**src/rtl/branch_resolve_if.sv**
```systemverilog
// Op-offer handshake bundle between the issue stage and branch_resolve.
// The issuing side uses the master modport; branch_resolve uses the slave modport.
interface branch_resolve_if #(
    parameter int XLEN = 32
);
    logic            op_valid_i;
    logic            op_ready_o;
    logic [2:0]      funct3_i;
    logic            jal_i;
    logic            jalr_i;
    logic [XLEN-1:0] pc_i;
    logic [XLEN-1:0] imm_i;
    logic [XLEN-1:0] rs1_i;
    logic            pred_taken_i;
    logic [XLEN-1:0] pred_target_i;

    modport master (
        output op_valid_i, funct3_i, jal_i, jalr_i, pc_i, imm_i, rs1_i,
               pred_taken_i, pred_target_i,
        input  op_ready_o
    );

    modport slave (
        input  op_valid_i, funct3_i, jal_i, jalr_i, pc_i, imm_i, rs1_i,
               pred_taken_i, pred_target_i,
        output op_ready_o
    );
endinterface

```
**src/rtl/branch_resolve.sv**
```systemverilog
// Execute-stage branch/jump resolution unit.
// Registers one control-transfer op, drives the compare adder controls from it,
// resolves direction/target, and on mispredict issues a held redirect followed
// by a fixed-length flush. Optional resolve/mispredict counters are built only
// when BRANCH_STATS_EN is defined.
module branch_resolve #(
    parameter int XLEN         = 32,
    parameter int FLUSH_CYCLES = 2
) (
    input  logic              clk_i,
    input  logic              rst_ni,
    branch_resolve_if.slave   op,
    output logic              adder_sub_o,
    output logic [5:0]        adder_sel_o,
    input  logic              adder_result_i,
    output logic              redirect_valid_o,
    output logic [XLEN-1:0]   redirect_pc_o,
    input  logic              redirect_ready_i,
    output logic              flush_o,
    output logic              link_valid_o,
    output logic [XLEN-1:0]   link_data_o,
    output logic              misalign_o,
    output logic              resolved_o,
    output logic [31:0]       stat_branches_o,
    output logic [31:0]       stat_mispred_o
);
    localparam int CW = $clog2(FLUSH_CYCLES + 1);
    localparam logic [CW-1:0] FLUSH_LD = CW'(FLUSH_CYCLES);

    typedef enum logic [1:0] {IDLE, EVAL, REDIRECT, FLUSH} state_t;

    typedef struct packed {
        logic [2:0]      funct3;
        logic            jal;
        logic            jalr;
        logic [XLEN-1:0] pc;
        logic [XLEN-1:0] imm;
        logic [XLEN-1:0] rs1;
        logic            pred_taken;
        logic [XLEN-1:0] pred_target;
    } op_t;

    state_t          state_q, state_d;
    op_t             op_q;
    logic [XLEN-1:0] redir_pc_q;
    logic [CW-1:0]   flush_cnt_q;

    logic            is_jump;
    logic [5:0]      cond_sel;
    logic            taken;
    logic [XLEN-1:0] target_raw, target, pc_plus4, next_pc;
    logic            mispredict, misalign_hit;

    // Condition decode: one-hot select for the adder; invalid funct3 selects nothing.
    always_comb begin
        cond_sel = 6'b000000;
        case (op_q.funct3)
            3'b000:  cond_sel = 6'b000001; // BEQ
            3'b001:  cond_sel = 6'b000010; // BNE
            3'b110:  cond_sel = 6'b000100; // BLTU
            3'b111:  cond_sel = 6'b001000; // BGEU
            3'b100:  cond_sel = 6'b010000; // BLT
            3'b101:  cond_sel = 6'b100000; // BGE
            default: cond_sel = 6'b000000;
        endcase
    end

    assign is_jump      = op_q.jal | op_q.jalr;
    // Unselected (invalid) conditions resolve as not taken regardless of the adder.
    assign taken        = is_jump | ((|cond_sel) & adder_result_i);
    assign target_raw   = (op_q.jalr ? op_q.rs1 : op_q.pc) + op_q.imm;
    assign target       = op_q.jalr ? (target_raw & ~XLEN'(1)) : target_raw;
    assign pc_plus4     = op_q.pc + XLEN'(4);
    assign next_pc      = taken ? target : pc_plus4;
    assign mispredict   = (taken != op_q.pred_taken) |
                          (taken & (op_q.pred_target != target));
    assign misalign_hit = taken & (target[1:0] != 2'b00);

    // State register.
    always_ff @(posedge clk_i) begin
        if (!rst_ni) state_q <= IDLE;
        else         state_q <= state_d;
    end

    // Next-state logic.
    always_comb begin
        state_d = state_q;
        case (state_q)
            IDLE:     if (op.op_valid_i) state_d = EVAL;
            EVAL: begin
                if (misalign_hit)    state_d = IDLE;
                else if (mispredict) state_d = REDIRECT;
                else                 state_d = IDLE;
            end
            REDIRECT: if (redirect_ready_i) state_d = FLUSH;
            FLUSH:    if (flush_cnt_q <= CW'(1)) state_d = IDLE;
            default:  state_d = IDLE;
        endcase
    end

    // Output decode; everything resolution-related is only live in EVAL.
    always_comb begin
        op.op_ready_o    = 1'b0;
        adder_sub_o      = 1'b0;
        adder_sel_o      = 6'b000000;
        resolved_o       = 1'b0;
        link_valid_o     = 1'b0;
        link_data_o      = '0;
        misalign_o       = 1'b0;
        redirect_valid_o = 1'b0;
        flush_o          = 1'b0;
        case (state_q)
            IDLE: op.op_ready_o = 1'b1;
            EVAL: begin
                if (!is_jump) begin
                    adder_sub_o = |cond_sel;
                    adder_sel_o = cond_sel;
                end
                resolved_o   = 1'b1;
                link_valid_o = is_jump;
                link_data_o  = is_jump ? pc_plus4 : '0;
                misalign_o   = misalign_hit;
            end
            REDIRECT: redirect_valid_o = 1'b1;
            FLUSH:    flush_o = 1'b1;
            default:  ;
        endcase
    end

    assign redirect_pc_o = redir_pc_q;

    // Op capture, redirect PC latch and flush countdown.
    always_ff @(posedge clk_i) begin
        if (!rst_ni) begin
            op_q        <= '0;
            redir_pc_q  <= '0;
            flush_cnt_q <= '0;
        end else begin
            if (state_q == IDLE && op.op_valid_i) begin
                op_q.funct3      <= op.funct3_i;
                op_q.jal         <= op.jal_i;
                op_q.jalr        <= op.jalr_i;
                op_q.pc          <= op.pc_i;
                op_q.imm         <= op.imm_i;
                op_q.rs1         <= op.rs1_i;
                op_q.pred_taken  <= op.pred_taken_i;
                op_q.pred_target <= op.pred_target_i;
            end
            if (state_q == EVAL && state_d == REDIRECT)
                redir_pc_q <= next_pc;
            if (state_q == REDIRECT && redirect_ready_i)
                flush_cnt_q <= FLUSH_LD;
            else if (state_q == FLUSH && flush_cnt_q != '0)
                flush_cnt_q <= flush_cnt_q - CW'(1);
        end
    end

`ifdef BRANCH_STATS_EN
    logic [31:0] stat_br_q, stat_mp_q;

    // Saturating resolve and mispredict counters.
    always_ff @(posedge clk_i) begin
        if (!rst_ni) begin
            stat_br_q <= '0;
            stat_mp_q <= '0;
        end else begin
            if (resolved_o && stat_br_q != 32'hFFFF_FFFF)
                stat_br_q <= stat_br_q + 32'd1;
            if (state_q == EVAL && state_d == REDIRECT && stat_mp_q != 32'hFFFF_FFFF)
                stat_mp_q <= stat_mp_q + 32'd1;
        end
    end

    assign stat_branches_o = stat_br_q;
    assign stat_mispred_o  = stat_mp_q;
`else
    assign stat_branches_o = '0;
    assign stat_mispred_o  = '0;
`endif
endmodule

```
**src/flat_wrapper.sv**
```systemverilog
// flat-port wrapper written by rule: the top's interface ports become plain ports
module branch_resolve_flat 
#(
    parameter int XLEN         = 32,
    parameter int FLUSH_CYCLES = 2
)
  (clk_i, rst_ni, adder_sub_o, adder_sel_o, adder_result_i, redirect_valid_o, redirect_pc_o, redirect_ready_i, flush_o, link_valid_o, link_data_o, misalign_o, resolved_o, stat_branches_o, stat_mispred_o, op_op_valid_i, op_funct3_i, op_jal_i, op_jalr_i, op_pc_i, op_imm_i, op_rs1_i, op_pred_taken_i, op_pred_target_i, op_op_ready_o);
  branch_resolve_if #(.XLEN(XLEN)) op_i ();
  input  logic clk_i;
  input  logic rst_ni;
  output logic adder_sub_o;
  output logic [5:0] adder_sel_o;
  input  logic adder_result_i;
  output logic redirect_valid_o;
  output logic [XLEN-1:0] redirect_pc_o;
  input  logic redirect_ready_i;
  output logic flush_o;
  output logic link_valid_o;
  output logic [XLEN-1:0] link_data_o;
  output logic misalign_o;
  output logic resolved_o;
  output logic [31:0] stat_branches_o;
  output logic [31:0] stat_mispred_o;
  input wire logic [$bits(op_i.op_valid_i)-1:0] op_op_valid_i;
  input wire logic [$bits(op_i.funct3_i)-1:0] op_funct3_i;
  input wire logic [$bits(op_i.jal_i)-1:0] op_jal_i;
  input wire logic [$bits(op_i.jalr_i)-1:0] op_jalr_i;
  input wire logic [$bits(op_i.pc_i)-1:0] op_pc_i;
  input wire logic [$bits(op_i.imm_i)-1:0] op_imm_i;
  input wire logic [$bits(op_i.rs1_i)-1:0] op_rs1_i;
  input wire logic [$bits(op_i.pred_taken_i)-1:0] op_pred_taken_i;
  input wire logic [$bits(op_i.pred_target_i)-1:0] op_pred_target_i;
  output wire logic [$bits(op_i.op_ready_o)-1:0] op_op_ready_o;
  assign op_i.op_valid_i = op_op_valid_i;
  assign op_i.funct3_i = op_funct3_i;
  assign op_i.jal_i = op_jal_i;
  assign op_i.jalr_i = op_jalr_i;
  assign op_i.pc_i = op_pc_i;
  assign op_i.imm_i = op_imm_i;
  assign op_i.rs1_i = op_rs1_i;
  assign op_i.pred_taken_i = op_pred_taken_i;
  assign op_i.pred_target_i = op_pred_target_i;
  assign op_op_ready_o = op_i.op_ready_o;
  branch_resolve #(.XLEN(XLEN), .FLUSH_CYCLES(FLUSH_CYCLES)) u_core (.clk_i(clk_i), .rst_ni(rst_ni), .op(op_i), .adder_sub_o(adder_sub_o), .adder_sel_o(adder_sel_o), .adder_result_i(adder_result_i), .redirect_valid_o(redirect_valid_o), .redirect_pc_o(redirect_pc_o), .redirect_ready_i(redirect_ready_i), .flush_o(flush_o), .link_valid_o(link_valid_o), .link_data_o(link_data_o), .misalign_o(misalign_o), .resolved_o(resolved_o), .stat_branches_o(stat_branches_o), .stat_mispred_o(stat_mispred_o));
endmodule
```
**config.mk**
```make
export PLATFORM = ihp-sg13g2
export DESIGN_NAME = branch_resolve_flat
export DESIGN_NICKNAME = d
export VERILOG_FILES = /design/src/rtl/branch_resolve_if.sv /design/src/rtl/branch_resolve.sv /design/src/flat_wrapper.sv
export SDC_FILE = /design/constraint.sdc
export NUM_CORES = 1
export LEC_CHECK = 0
export ABC_AREA = 0
export BUFFER_PORTS_ARGS = -buffer_cell sg13g2_buf_2
export CAP_MARGIN = 10
export CELL_PAD_IN_SITES_DETAIL_PLACEMENT = 1
export CELL_PAD_IN_SITES_GLOBAL_PLACEMENT = 2
export CORE_UTILIZATION = 32
export CTS_CLUSTER_DIAMETER = 60
export DETAILED_ROUTE_END_ITERATION = 7
export GPL_TIMING_DRIVEN = 0
export PLACE_DENSITY_LB_ADDON = 0.1
export SLEW_MARGIN = 20
export SYNTH_ARGS = -nofsm -noshare
export SYNTH_HDL_FRONTEND = slang
export SYNTH_SLANG_ARGS = --single-unit
```
**constraint.sdc**
```tcl
create_clock -name clk_i -period 2.85 [get_ports clk_i]
set_input_delay 0.57 -clock clk_i [delete_from_list [all_inputs] [get_ports clk_i]]
set_output_delay 0.57 -clock clk_i [all_outputs]
set_load 0.01 [all_outputs]
```
Yosys cells after proc, flatten, opt, wreduce, memory -nomap -nowiden. Cells that the tools add are included. Widths: inputs -> output; s select.

Register bits: 170. Output and inout port bits: 141. Input port bits: 139. Logic and storage cells: 69.

Mux-type cells: 24. $add $sub $neg: 3. Equal/unequal tests: 11. Magnitude comparators: 1. Bitwise logic cells: 7. Reduce and logical (&&, ||, !) cells: 11.

Operators with widths (count): $mux 32 (4); $pmux 6 s6 (1); $add 32x3->32 const B (1); $add 32x32->32 (1); $ne 32x32->1 (1); $mux 2 (7); $eq 3x3->1 const B (4); $mux 6 (2); $mux 1 (9); $pmux 2 s4 (1); $eq 2x2->1 const B (3); $reduce_bool 2->1 (3); $reduce_or 6->1 (1); $logic_and 1x1->1 (4); $and 1x1->1 (3); $eq 3x1->1 const B (1); $logic_not 3->1 (1); $or 1x1->1 (3); $eq 2x1->1 const B (1); $le 2x1->1 const B (1); $logic_not 2->1 (1); $reduce_or 2->1 (1); $sub 2x1->2 const B (1); $ne 1x1->1 (1); $not 1->1 (1).

Logic depth before layout (Yosys ltp). Gate-level depths: netlist of the first run.

Depth after elaboration: 12. Mapped depth: 25. Gate-level depth less buffers: 14.

Worst setup path after synthesis of the first run. No wires, ideal clock.

Kind: register to register. Start: reg u_core.op_q[129] (netlist name). End: reg u_core.redir_pc_q[12], in the netlist u_core.redirect_pc_o[12]. Buffers on the path: 9. Setup slack: 16 ps. Clock period less this slack: 2834 ps. Library setup time: 125 ps. Arrival: 2709 ps. Cell stages (with the launch flop): 24. Required time: 2725 ps. Path through: dfrbpq_1 buf_8 buf_16 buf_8 buf_16 buf_8 mux2_1 buf_4 xnor2_1 buf_4 xnor2_1 and2_1 nor4_2 nand4_1 nor4_1 nand4_1 nor4_1 nand4_1 nor4_2 nand4_1 buf_8 buf_16 mux2_1 nand3_1.

Cells in the longest elaborated chain, start to end: 11.

RTL lines: start, declared (RTL line branch_resolve.sv:44) `op_t op_q;`; $mux 32 (RTL line branch_resolve.sv:71) `assign target_raw = (op_q.jalr ? op_q.rs1 : op_q.pc) + op_q.imm;`; $add 32x32->32 (RTL line branch_resolve.sv:71); $mux 1 (RTL line branch_resolve.sv:72) `assign target = op_q.jalr ? (target_raw & ~XLEN'(1)) : target_raw;`; $ne 32x32->1 (RTL line branch_resolve.sv:76) `(taken & (op_q.pred_target != target));`; $and 1x1->1 (RTL line branch_resolve.sv:76); $or 1x1->1 (RTL line branch_resolve.sv:75) `assign mispredict = (taken != op_q.pred_taken) |`; $mux 2 (RTL line branch_resolve.sv:92) `else if (mispredict) state_d = REDIRECT;`; $mux 2 (RTL line branch_resolve.sv:91) `if (misalign_hit) state_d = IDLE;`; $pmux 2 s4 (RTL line branch_resolve.sv:88) `case (state_q)`; $eq 2x2->1 (RTL line branch_resolve.sv:149) `if (state_q == EVAL && state_d == REDIRECT)`; $logic_and 1x1->1 (RTL line branch_resolve.sv:149); end signal, assigned (RTL line branch_resolve.sv:150) `redir_pc_q <= next_pc;`; end, declared (RTL line branch_resolve.sv:45) `logic [XLEN-1:0] redir_pc_q;`.

Several ways; a longest one is shown, not always the timed one. A chain may end at the register's enable or synchronous reset.

Worst setup path in the final report of the first run.
Start: reg u_core.op_q[129] (netlist name). End: reg u_core.redir_pc_q[16], in the netlist u_core.redirect_pc_o[16].

Same word-level chain as after synthesis.

==> results of run 1 <==
==> layout make-up <==
type / instances / share of cell area (%)
clock inverter: 10 / 0.169
buffer: 293 / 8.80
sequential: 170 / 25.9
tie: 234 / 5.28
timing repair buffer: 430 / 12.9
multi-input combinational: 1333 / 41.8
inverter: 29 / 0.491
clock buffer: 49 / 4.68
==> worst min-delay path, stage by stage, from the launching register on <==
cell and delay, ps:
sg13g2_dfrbpq_1 180, sg13g2_nand2_1 30, sg13g2_a21oi_1 50
==> routing by layer <==
metal	track usage [%]	share of wire, %	vias to the layer above	wire length, um
Metal1	-	-	7471	-
Metal2	26.6	51	6758	43700
Metal3	19.3	47	277	40100
Metal4	0.295	2.8	6	2420
Metal5	0	0.045	-	39
==> power by group <==
part / internal (mW) / switching, mW
clock network: 1.68 / 0.867
logic: 0.601 / 0.950
registers: 3.42 / 0.0583
==> cells by family after synthesis <==
kind of cell | after synthesis
and+or+nand+nor | 859
AOI/OAI and AO/OA | 294
buffers and inverters | 335
other | 2
DFF | 170
xor gates and xnor gates | 113
muxes | 67
==> metrics by stage <==
stage               util, %  hold WS (ps)  setup WS [ps]  std cells  power [mW]
floorplan                 -           278           15.8       2072        4.38
CTS                    41.7           302           -617       2526        7.59
global placement       37.0           289           -826       2285        4.85
detailed placement     38.0           293          -2250       2394        4.95
global route           42.1           299           -798       2548        7.90
finish                 42.1           302           -624       2548        7.58
==> registers in the layout, summed over array words and instances (netlist names) <==
register              count
u_core.flush_cnt_q        2
u_core.op_q             134
u_core.redirect_pc_o     32
u_core.state_q            2
==> worst max-delay path by stage <==
stage,startpoint,end,slack (ps),depth (start not counted)
after floorplan,u_core.op_q[129],u_core.redirect_pc_o[12],20,23
after global placement,u_core.op_q[129],u_core.redirect_pc_o[12],-830,23
after detailed placement,u_core.op_q[129],u_core.redirect_pc_o[15],-2250,28
after CTS,u_core.op_q[129],u_core.redirect_pc_o[29],-620,27
after global routing,u_core.op_q[129],u_core.redirect_pc_o[16],-800,26
final,u_core.op_q[129],u_core.redirect_pc_o[16],-620,19
==> cells in the final DEF (no fill, tap or decap), types with 13 or more instances in the layout <==
master,count
sg13g2_nand2b_1,21
sg13g2_xor2_1,39
sg13g2_a22oi_1,18
sg13g2_buf_2,254
sg13g2_o21ai_1,51
sg13g2_or2_1,48
sg13g2_a21oi_1,184
sg13g2_a221oi_1,15
sg13g2_dfrbpq_1,169
sg13g2_buf_4,21
sg13g2_a21o_1,20
sg13g2_nor2b_1,13
sg13g2_tiehi,170
sg13g2_buf_16,33
sg13g2_inv_1,39
sg13g2_nand4_1,35
sg13g2_buf_8,61
sg13g2_nor2_1,108
sg13g2_and2_1,31
sg13g2_nand2_1,223
sg13g2_nand3b_1,13
sg13g2_nand3_1,278
sg13g2_nor3_1,21
sg13g2_xnor2_1,74
sg13g2_tielo,64
sg13g2_buf_1,403
sg13g2_mux2_1,58
==> repair_timing <==
| action | 4_1_cts | 5_1_grt |
|---|---|---|
| setup endpoints to repair | 74 | 60 |
| pin swaps | 54 | 27 |
| setup buffers | 82 | 25 |
| gates resized for setup | 102 | 27 |
| cloned | 0 | 0 |
==> run summary, run 1 <==
### Clocking
- 3 — maximum buffer depth of the clock tree
- 170 — count of clock tree sinks
- 30 ps — post-CTS clock slew at the launch and capture registers of the worst setup and hold paths
- 49 — clock buffers created by TritonCTS
- sg13g2_buf_8 — clock root cell
- done — clock tree from TritonCTS
- 5 — Max H-tree Level
- 400 ps — clock insertion delay at the later pin of the skew report
- 0 — Post-CTS Hold Fix Bufs

### Worst setup path
- 3110 ps — CP required
- flop — element type at the critical path end
- reg -> reg — critical path class
- simple AND/OR/NAND/NOR gates — kind of cell adding the most delay to the critical path
- sg13g2_nor4_1 — highest-delay cell along the critical path
- 6 — maximum fanout count along the critical path
- 530 ps — slowest stage delay, CP
- buf_2 -> mux2_1 -> buf_2 -> xnor2_1 -> nor2_1 -> a221oi_1 -> nor4_1 -> xor2_1 -> a221oi_1 -> nand4_1 -> nor4_2 -> nand4_1 -> nor4_2 -> nand4_1 -> buf_8 -> buf_1 -> buf_8 -> mux2_1 -> nand3b_1 — Critical Path, Cell by Cell
- flop — Startpoint Class
- 19 — depth of the worst register-to-register path
- 3740 ps — arrival time of data at the critical path endpoint
- sg13g2_nand4_1 — cell occurring most often along the worst timing path
- -620 ps — R2R Setup Slk
- u_core.op_q[129] — r2r startpoint
- 5 — Buf+Inv Stages, Crit Path
- u_core.redirect_pc_o[16] — Worst R2R End

### Placed design
- 0.513 — GPL Wtd Cong
- 213 — buffers added on ports
- 29000 um2 — cell area reported after detailed placement
- 72100 um — detailed placement HPWL

### Min path
- u_core.op_q[60] — hold path endpoint
- reg -> reg — worst min path class
- 2 — cell depth of the worst hold path
- u_core.op_q[60] — Hold Startpoint

### Detailed routing
- 0 — Final ANT Viol Nets
- 14500 — vias
- 5.70 — vias per cell
- 777 — Iteration-0 DRC Markers
- 86200 um — aggregate routed wire length
- 0 — residual DRC count
- 5 — number of iterations in the first detailed-routing pass
- 33.8 um — average routed wire per standard cell

### Global routing
- 15300 — vias in the first global route
- 0 — total congestion overflow after global routing
- 0 — number of antenna violations at the first check in global routing
- 11.4% — global routing usage summed across all routing layers
- 123000 um — wire length of the first global-routing pass
- 17 — largest net degree at the start of global routing

### Finish
- 32100 um2 — Layout Cell Area excl Fill
- 30.5% — area overhead of the layout relative to synthesis
- 13400 um2 — area of the multi-input gates
- 0 — diodes inserted
- 16.6% — fraction of layout cells with a size suffix above 1
- 2679 — number of nets in the final layout
- 8330 um2 — Reg area
- 5697 — final-layout fill cell count

### Floorplanning
- 280 — boundary pin count
- 0 — Taps Inserted
- 32.2% — initial core utilization
- 312 um — vertical extent of the die
- 97600 um2 — die footprint
- 76400 um2 — core footprint
- 73 — number of standard-cell rows in the floorplan
- 312 um — Horiz. Die Dim

### Outcome
- fanout limit, setup timing — violations in the final reports
- complete, but fails checks — result of the run

### Power and ir drop
- 236 nW/um2 — total power density per cell area
- 2690 nW — cell leakage power
- 8090 uV — Worst VDD drop

### Logic synthesis
- 33.8% — sequential fraction of the synthesis area
- 30.5% — area fraction in and, or, nand and nor cells after synthesis
- 1840 — synthesized instance count
- sg13g2_nand3_1 — most frequent cell after synthesis
- 6.66% — synthesized-area fraction occupied by xor and xnor cells
- 278 x sg13g2_nand3_1, 243 x sg13g2_buf_1, 226 x sg13g2_nand2_1 — most numerous cell types in the synthesized netlist
- sg13g2_dfrbpq_1 — Synth area leader
- 170 — Seq cells post-synth
- 40 — Netlist cell types
- 5.02% — multiplexer area fraction after synthesis
- 13.4 um2 — synthesized area divided by synthesized cell count
- simple AND/OR/NAND/NOR gates — largest family of logic cells by synthesized area
- 24600 um2 — synthesized cell area
- 33.8% — share of Yosys cell area claimed by the top area cell type
- sg13g2_dfrbpq_1 34%, sg13g2_nand3_1 10%, sg13g2_buf_1 7.2% — leading cell types by total area after synthesis
- sg13g2_dfrbpq_1 — leading register cell type out of synthesis
- 1 — Yosys Warn Count
- 11.7% — fraction of the mapped netlist area in compound gates

### Timing
- 0 — number of max-slew violations in the final report
- 76.0% — tightest slew margin relative to the limit
- -624 ps — final critical-path setup slack
- 601 ps — pin slew with the least headroom to its limit
- 0.288 GHz — Peak Freq
- 3470 ps — minimum clock period after layout
- 42 — Finish-stage setup viols
- 0 — total count of hold-check failures in the final report
- 1 — pins over their fanout limit
- 8.84 ps — worst clock skew
- true — RSZ-0062 raised after global routing
- 122% — share of the clock period used by the worst path after layout
- -20480 ps — Setup TNS Final

### Job
- 0 — max cap viols

(Power assumes the default switching activity.)
==> inputs of run 2 (changes only) <==
CELL_PAD_IN_SITES_DETAIL_PLACEMENT = unset   (was 1)
CELL_PAD_IN_SITES_GLOBAL_PLACEMENT = unset   (was 2)
CORE_UTILIZATION = 53   (was 32)
PLACE_DENSITY = 0.8   (was unset)
PLACE_DENSITY_LB_ADDON = unset   (was 0.1)
==> run summary, run 2 (synthesized netlist as in run 1, its figures left out) <==
### Outcome
- complete, but fails checks — result of the run
- fanout limit, setup timing — violations in the final reports

### Clocking
- done — clock tree from TritonCTS
- 170 — count of clock tree sinks
- 3 — maximum buffer depth of the clock tree
- 30 ps — post-CTS clock slew at the launch and capture registers of the worst setup and hold paths
- 0 — Post-CTS Hold Fix Bufs
- 380 ps — clock insertion delay at the later pin of the skew report
- 5 — Max H-tree Level
- 49 — clock buffers created by TritonCTS
- sg13g2_buf_8 — clock root cell

### Timing
- 124% — share of the clock period used by the worst path after layout
- 84.2% — tightest slew margin relative to the limit
- true — RSZ-0062 raised after global routing
- 397 ps — pin slew with the least headroom to its limit
- 0 — number of max-slew violations in the final report
- 12.0 ps — worst clock skew
- 0 — total count of hold-check failures in the final report
- 1 — pins over their fanout limit
- 42 — Finish-stage setup viols
- 3530 ps — minimum clock period after layout
- -682 ps — final critical-path setup slack
- -23580 ps — Setup TNS Final
- 0.283 GHz — Peak Freq

### Worst setup path
- 240 ps — slowest stage delay, CP
- u_core.redirect_pc_o[16] — Worst R2R End
- sg13g2_a221oi_1 — highest-delay cell along the critical path
- flop — element type at the critical path end
- u_core.op_q[129] — r2r startpoint
- flop — Startpoint Class
- reg -> reg — critical path class
- 8 — maximum fanout count along the critical path
- 23 — depth of the worst register-to-register path
- 3780 ps — arrival time of data at the critical path endpoint
- 3100 ps — CP required
- sg13g2_buf_8 — cell occurring most often along the worst timing path
- buf_16 -> buf_16 -> buf_1 -> mux2_1 -> buf_8 -> a221oi_1 -> o21ai_1 -> a22oi_1 -> buf_8 -> buf_8 -> buf_1 -> nand2_1 -> a221oi_1 -> nand4_1 -> nor4_2 -> nand4_1 -> nor4_2 -> nand4_1 -> buf_8 -> buf_1 -> buf_8 -> mux2_1 -> nand3b_1 — Critical Path, Cell by Cell
- -680 ps — R2R Setup Slk

### Finish
- 0 — diodes inserted
- u_core.op_q — top register by number of flip-flops
- 15.8% — fraction of layout cells with a size suffix above 1
- 2685 — number of nets in the final layout
- 421 x sg13g2_buf_1, 278 x sg13g2_nand3_1, 255 x sg13g2_buf_2 — most used cells in the layout excluding fill and tap cells
- 2554 — number of cells in the finished layout apart from fillers
- 8330 um2 — Reg area
- 32100 um2 — Layout Cell Area excl Fill
- 2198 — final-layout fill cell count
- 134 — Largest register FFs
- 30.3% — area overhead of the layout relative to synthesis
- sg13g2_buf_1 — most common library cell in the layout ignoring fill and taps
- 13400 um2 — area of the multi-input gates

### Detailed routing
- 1199 — Iteration-0 DRC Markers
- 6.08 — vias per cell
- 0 — Final ANT Viol Nets
- 32100 um — Metal3 wire len
- 29.2 um — average routed wire per standard cell
- 5 — number of iterations in the first detailed-routing pass
- 15500 — vias
- 7110 um — Detail Route Metal4 WL
- 0 — residual DRC count
- 35200 um — Metal2 wire length
- 74500 um — aggregate routed wire length

### Floorplanning
- 56 — number of standard-cell rows in the floorplan
- 45500 um2 — core footprint
- 0 — Taps Inserted
- 54.1% — initial core utilization
- 280 — boundary pin count
- 62800 um2 — die footprint
- 251 um — vertical extent of the die
- 251 um — Horiz. Die Dim

### Power and ir drop
- 1050 nW — cell leakage power
- 7.49 mW — total power after layout
- 233 nW/um2 — total power density per cell area
- 6200 uV — Worst VDD drop

### Placed design
- 0.565 — GPL Wtd Cong
- 213 — buffers added on ports
- 59500 um — detailed placement HPWL
- -2080 ps — DP Worst Slack
- 2394 — number of cells after detailed placement
- 29000 um2 — cell area reported after detailed placement

### Min path
- u_core.op_q[61] — hold path endpoint
- 2 — cell depth of the worst hold path
- u_core.op_q[61] — Hold Startpoint
- reg -> reg — worst min path class

### Global routing
- 14800 — vias in the first global route
- 0 — total congestion overflow after global routing
- 17 — largest net degree at the start of global routing
- 0 — number of antenna violations at the first check in global routing
- 108000 um — wire length of the first global-routing pass
- 15.2% — global routing usage summed across all routing layers

### Job
- 0 — max cap viols

## run 2: cell count changes in the layout (fill, tap and decap cells not counted), moves of 2 or more
cell and delta:
sg13g2_nor2_1 -4, sg13g2_buf_4 -9, sg13g2_buf_1 +18, sg13g2_buf_16 +3, sg13g2_nor4_1 +2, sg13g2_buf_8 -7, sg13g2_and4_1 +3, sg13g2_nor2_2 +4
sg13g2_mux2_1 +7, sg13g2_nor4_2 -2, sg13g2_mux2_2 -7, sg13g2_and4_2 -3
## run 2: metrics by stage
stage / utilization [%] / hold slack (ps)
after floorplan: - / 278
after global placement: 62.1 / 287
after detailed placement: 63.8 / 292
after CTS: 70.0 / 300
after global routing: 70.5 / 307
final: 70.5 / 303
## run 2: critical path, delay by kind of cell (launching register included)
family	cells	cell delay, ps
AOI/OAI and AO/OA	4	660
DFF	1	210
buffers and inverters	10	990
and+or+nand+nor	7	1240
muxes	2	300
## run 2: power by group
part | switching [mW] | total (mW) | internal [mW]
registers | 0.0617 | 3.48 | 3.42
clock network | 0.844 | 2.52 | 1.68
logic | 0.902 | 1.49 | 0.588
## run 2: routing by layer
| layer | share of wire [%] | GRT usage [%] | vias up |
|---|---|---|---|
| Metal4 | 9.5 | 1.57 | 26 |
| Metal3 | 43 | 23.8 | 941 |
| Metal5 | 0.24 | 0 | - |
| Metal1 | - | - | 7487 |
| Metal2 | 47 | 37.0 | 7063 |
## run 2: repair_timing
item / in CTS / in global routing
endpoints found under the hold margin: 0 / 0
endpoints found under the setup margin: 74 / 60
setup buffers: 95 / 30
resized for setup: 85 / 23
pin swaps: 52 / 32
## run 2: how the worst max path moves through the flow
stage,endpoint,start
floorplan,u_core.redirect_pc_o[12],u_core.op_q[129]
detailed placement,u_core.redirect_pc_o[13],u_core.op_q[129]
global placement,u_core.redirect_pc_o[3],u_core.op_q[129]
CTS,u_core.redirect_pc_o[13],u_core.op_q[129]
finish,u_core.redirect_pc_o[16],u_core.op_q[129]
global route,u_core.redirect_pc_o[11],u_core.op_q[129]
## run 2: final cells by class
| type | count | share of cell area [%] |
|---|---|---|
| Multi-Input combinational cell | 1333 | 41.8 |
| Sequential cell | 170 | 25.9 |
| Timing Repair Buffer | 435 | 12.9 |
| Buffer | 294 | 8.77 |
| Tie cell | 234 | 5.29 |
| Clock buffer | 49 | 4.69 |
| Inverter | 29 | 0.492 |
| Clock inverter | 10 | 0.170 |
==> inputs of run 3 (changes only) <==
BUFFER_PORTS_ARGS = unset   (was -buffer_cell sg13g2_buf_2)
CORE_UTILIZATION = 55   (was 53)
DONT_BUFFER_PORTS = 1   (was unset)
PLACE_DENSITY = 0.75   (was 0.8)
SLEW_MARGIN = unset   (was 20)
==> run summary, run 3 (synthesized netlist as in run 1, its figures left out) <==
### Outcome
- complete, but fails checks — result of the run
- fanout limit, setup timing — violations in the final reports

### Timing
- 0 — total count of hold-check failures in the final report
- 0 — number of max-slew violations in the final report
- 1 — pins over their fanout limit
- 3480 ps — minimum clock period after layout
- -628 ps — final critical-path setup slack
- 43 — Finish-stage setup viols
- 0.288 GHz — Peak Freq
- 122% — share of the clock period used by the worst path after layout
- true — RSZ-0062 raised after global routing
- 86.8% — tightest slew margin relative to the limit
- 10.4 ps — worst clock skew
- 332 ps — pin slew with the least headroom to its limit

### Finish
- 23.2% — area overhead of the layout relative to synthesis
- 134 — Largest register FFs
- u_core.op_q — top register by number of flip-flops
- sg13g2_buf_1 — most common library cell in the layout ignoring fill and taps
- 69.1% — post-layout utilization of the core
- 8.91% — fraction of layout cells with a size suffix above 1
- 2488 — number of nets in the final layout
- 2357 — number of cells in the finished layout apart from fillers
- 431 x sg13g2_buf_1, 278 x sg13g2_nand3_1, 222 x sg13g2_nand2_1 — most used cells in the layout excluding fill and tap cells
- 2168 — final-layout fill cell count
- 0 — diodes inserted

### Floorplanning
- 247 um — vertical extent of the die
- 60800 um2 — die footprint
- 55 — number of standard-cell rows in the floorplan
- 247 um — Horiz. Die Dim
- 0 — Taps Inserted
- 43900 um2 — core footprint
- 280 — boundary pin count
- 56.1% — initial core utilization

### Placed design
- 56800 um — detailed placement HPWL
- 0.561 — GPL Wtd Cong
- 2178 — number of cells after detailed placement
- -2140 ps — DP Worst Slack
- 0 — buffers added on ports

### Global routing
- 17 — largest net degree at the start of global routing
- 15.1% — global routing usage summed across all routing layers
- 0 — number of antenna violations at the first check in global routing
- 0 — total congestion overflow after global routing
- 13900 — vias in the first global route
- 104000 um — wire length of the first global-routing pass

### Clocking
- 30 ps — post-CTS clock slew at the launch and capture registers of the worst setup and hold paths
- done — clock tree from TritonCTS
- sg13g2_buf_8 — clock root cell
- 170 — count of clock tree sinks
- 5 — Max H-tree Level
- 49 — clock buffers created by TritonCTS
- 3 — maximum buffer depth of the clock tree
- 380 ps — clock insertion delay at the later pin of the skew report

### Power and ir drop
- 47.1% — part of the total power dissipated in sequential elements
- 244 nW/um2 — total power density per cell area
- 5.63 mW — Int Pwr
- 18.7% — Comb power frac
- 1030 nW — cell leakage power
- 7540 uV — Worst VDD drop
- 23.9% — switching part of the total power
- 7.41 mW — total power after layout
- 34.2% — Clk pwr share
- 1.77 mW — net switching power of the design

### Job
- 0 — max cap viols

### Detailed routing
- 14700 — vias
- 33600 um — Metal2 wire length
- 71500 um — aggregate routed wire length
- 0 — residual DRC count
- 31600 um — Metal3 wire len
- 5 — number of iterations in the first detailed-routing pass
- 6260 um — Detail Route Metal4 WL
- 0 — Final ANT Viol Nets
- 6.25 — vias per cell
- 1087 — Iteration-0 DRC Markers
- 30.3 um — average routed wire per standard cell

### Worst setup path
- -630 ps — R2R Setup Slk
- reg -> reg — critical path class
- flop — Startpoint Class
- flop — element type at the critical path end
- sg13g2_buf_1 — cell occurring most often along the worst timing path
- sg13g2_dfrbpq_2 — highest-delay cell along the critical path
- 3730 ps — arrival time of data at the critical path endpoint
- 210 ps — slowest stage delay, CP
- 8 — maximum fanout count along the critical path
- 3110 ps — CP required

### Min path
- in -> reg — worst min path class

==> run 3: cell count changes in the layout (fill, tap and decap cells not counted), moves of 6 or more <==
cell,change
sg13g2_buf_1,+10
sg13g2_buf_4,+7
sg13g2_buf_2,-215
sg13g2_mux2_1,-6
sg13g2_mux2_2,+6
==> run 3: per-stage QoR <==
stage / instance area, um2 / hold WS (ps) / setup TNS (ps)
finish: 30400 / 298 / -20420
global route: 30400 / 266 / -26840
CTS: 29700 / 273 / -18620
detailed placement: 27100 / 289 / -78030
global placement: 26300 / 288 / -26910
floorplan: 26300 / 278 / 0
==> run 3: repair_timing <==
item	4_1_cts	5_1_grt
pin swaps	45	31
resized for setup	84	45
hold buffers	0	0
endpoints found under the setup margin	74	49
setup buffers	89	54
==> run 3: layout make-up <==
type | count | area [um2] | area share [%]
clock buffers | 49 | 1500 | 4.95
tie cells | 234 | 1700 | 5.59
multi-input cells | 1333 | 13500 | 44.4
clock inverters | 10 | 54.4 | 0.179
flip-flops and latches | 170 | 8330 | 27.4
repair buffers | 240 | 2340 | 7.70
plain buffers | 292 | 2810 | 9.26
inverters | 29 | 158 | 0.520
==> run 3: final timing paths <==
kind,startpoint,endpoint,cells past startpoint
min,op_pc_i[6],u_core.op_q[103],2
min reg2reg,u_core.op_q[61],u_core.op_q[61],2
max reg2reg,u_core.op_q[129],u_core.redirect_pc_o[26],37
max,u_core.op_q[129],u_core.redirect_pc_o[26],37
==> run 3: power by group through the flow <==
stage | sequential [mW] | combinational, mW | clock [mW]
finish | 3.49 | 1.38 | 2.53
global route | 3.50 | 1.50 | 2.64
CTS | 3.49 | 1.29 | 2.53
detailed placement | 3.52 | 1.23 | 0
global placement | 3.51 | 1.14 | 0
floorplan | 3.49 | 0.888 | 0
==> run 3: critical path, delay by kind of cell (launching register included) <==
family / cells / cell delay, ps
XOR/XNOR: 1 / 170
buffers and inverters: 29 / 2250
flip-flops: 1 / 210
multiplexers: 2 / 300
AND/OR/NAND/NOR: 5 / 430
==> run 3: per-layer routing <==
metal	GRT usage (%)	up-vias	part of all wire [%]
Metal1	-	7082	-
Metal2	37.0	6761	47
Metal3	24.1	887	44
Metal4	0.615	5	8.7
Metal5	0	-	0.067
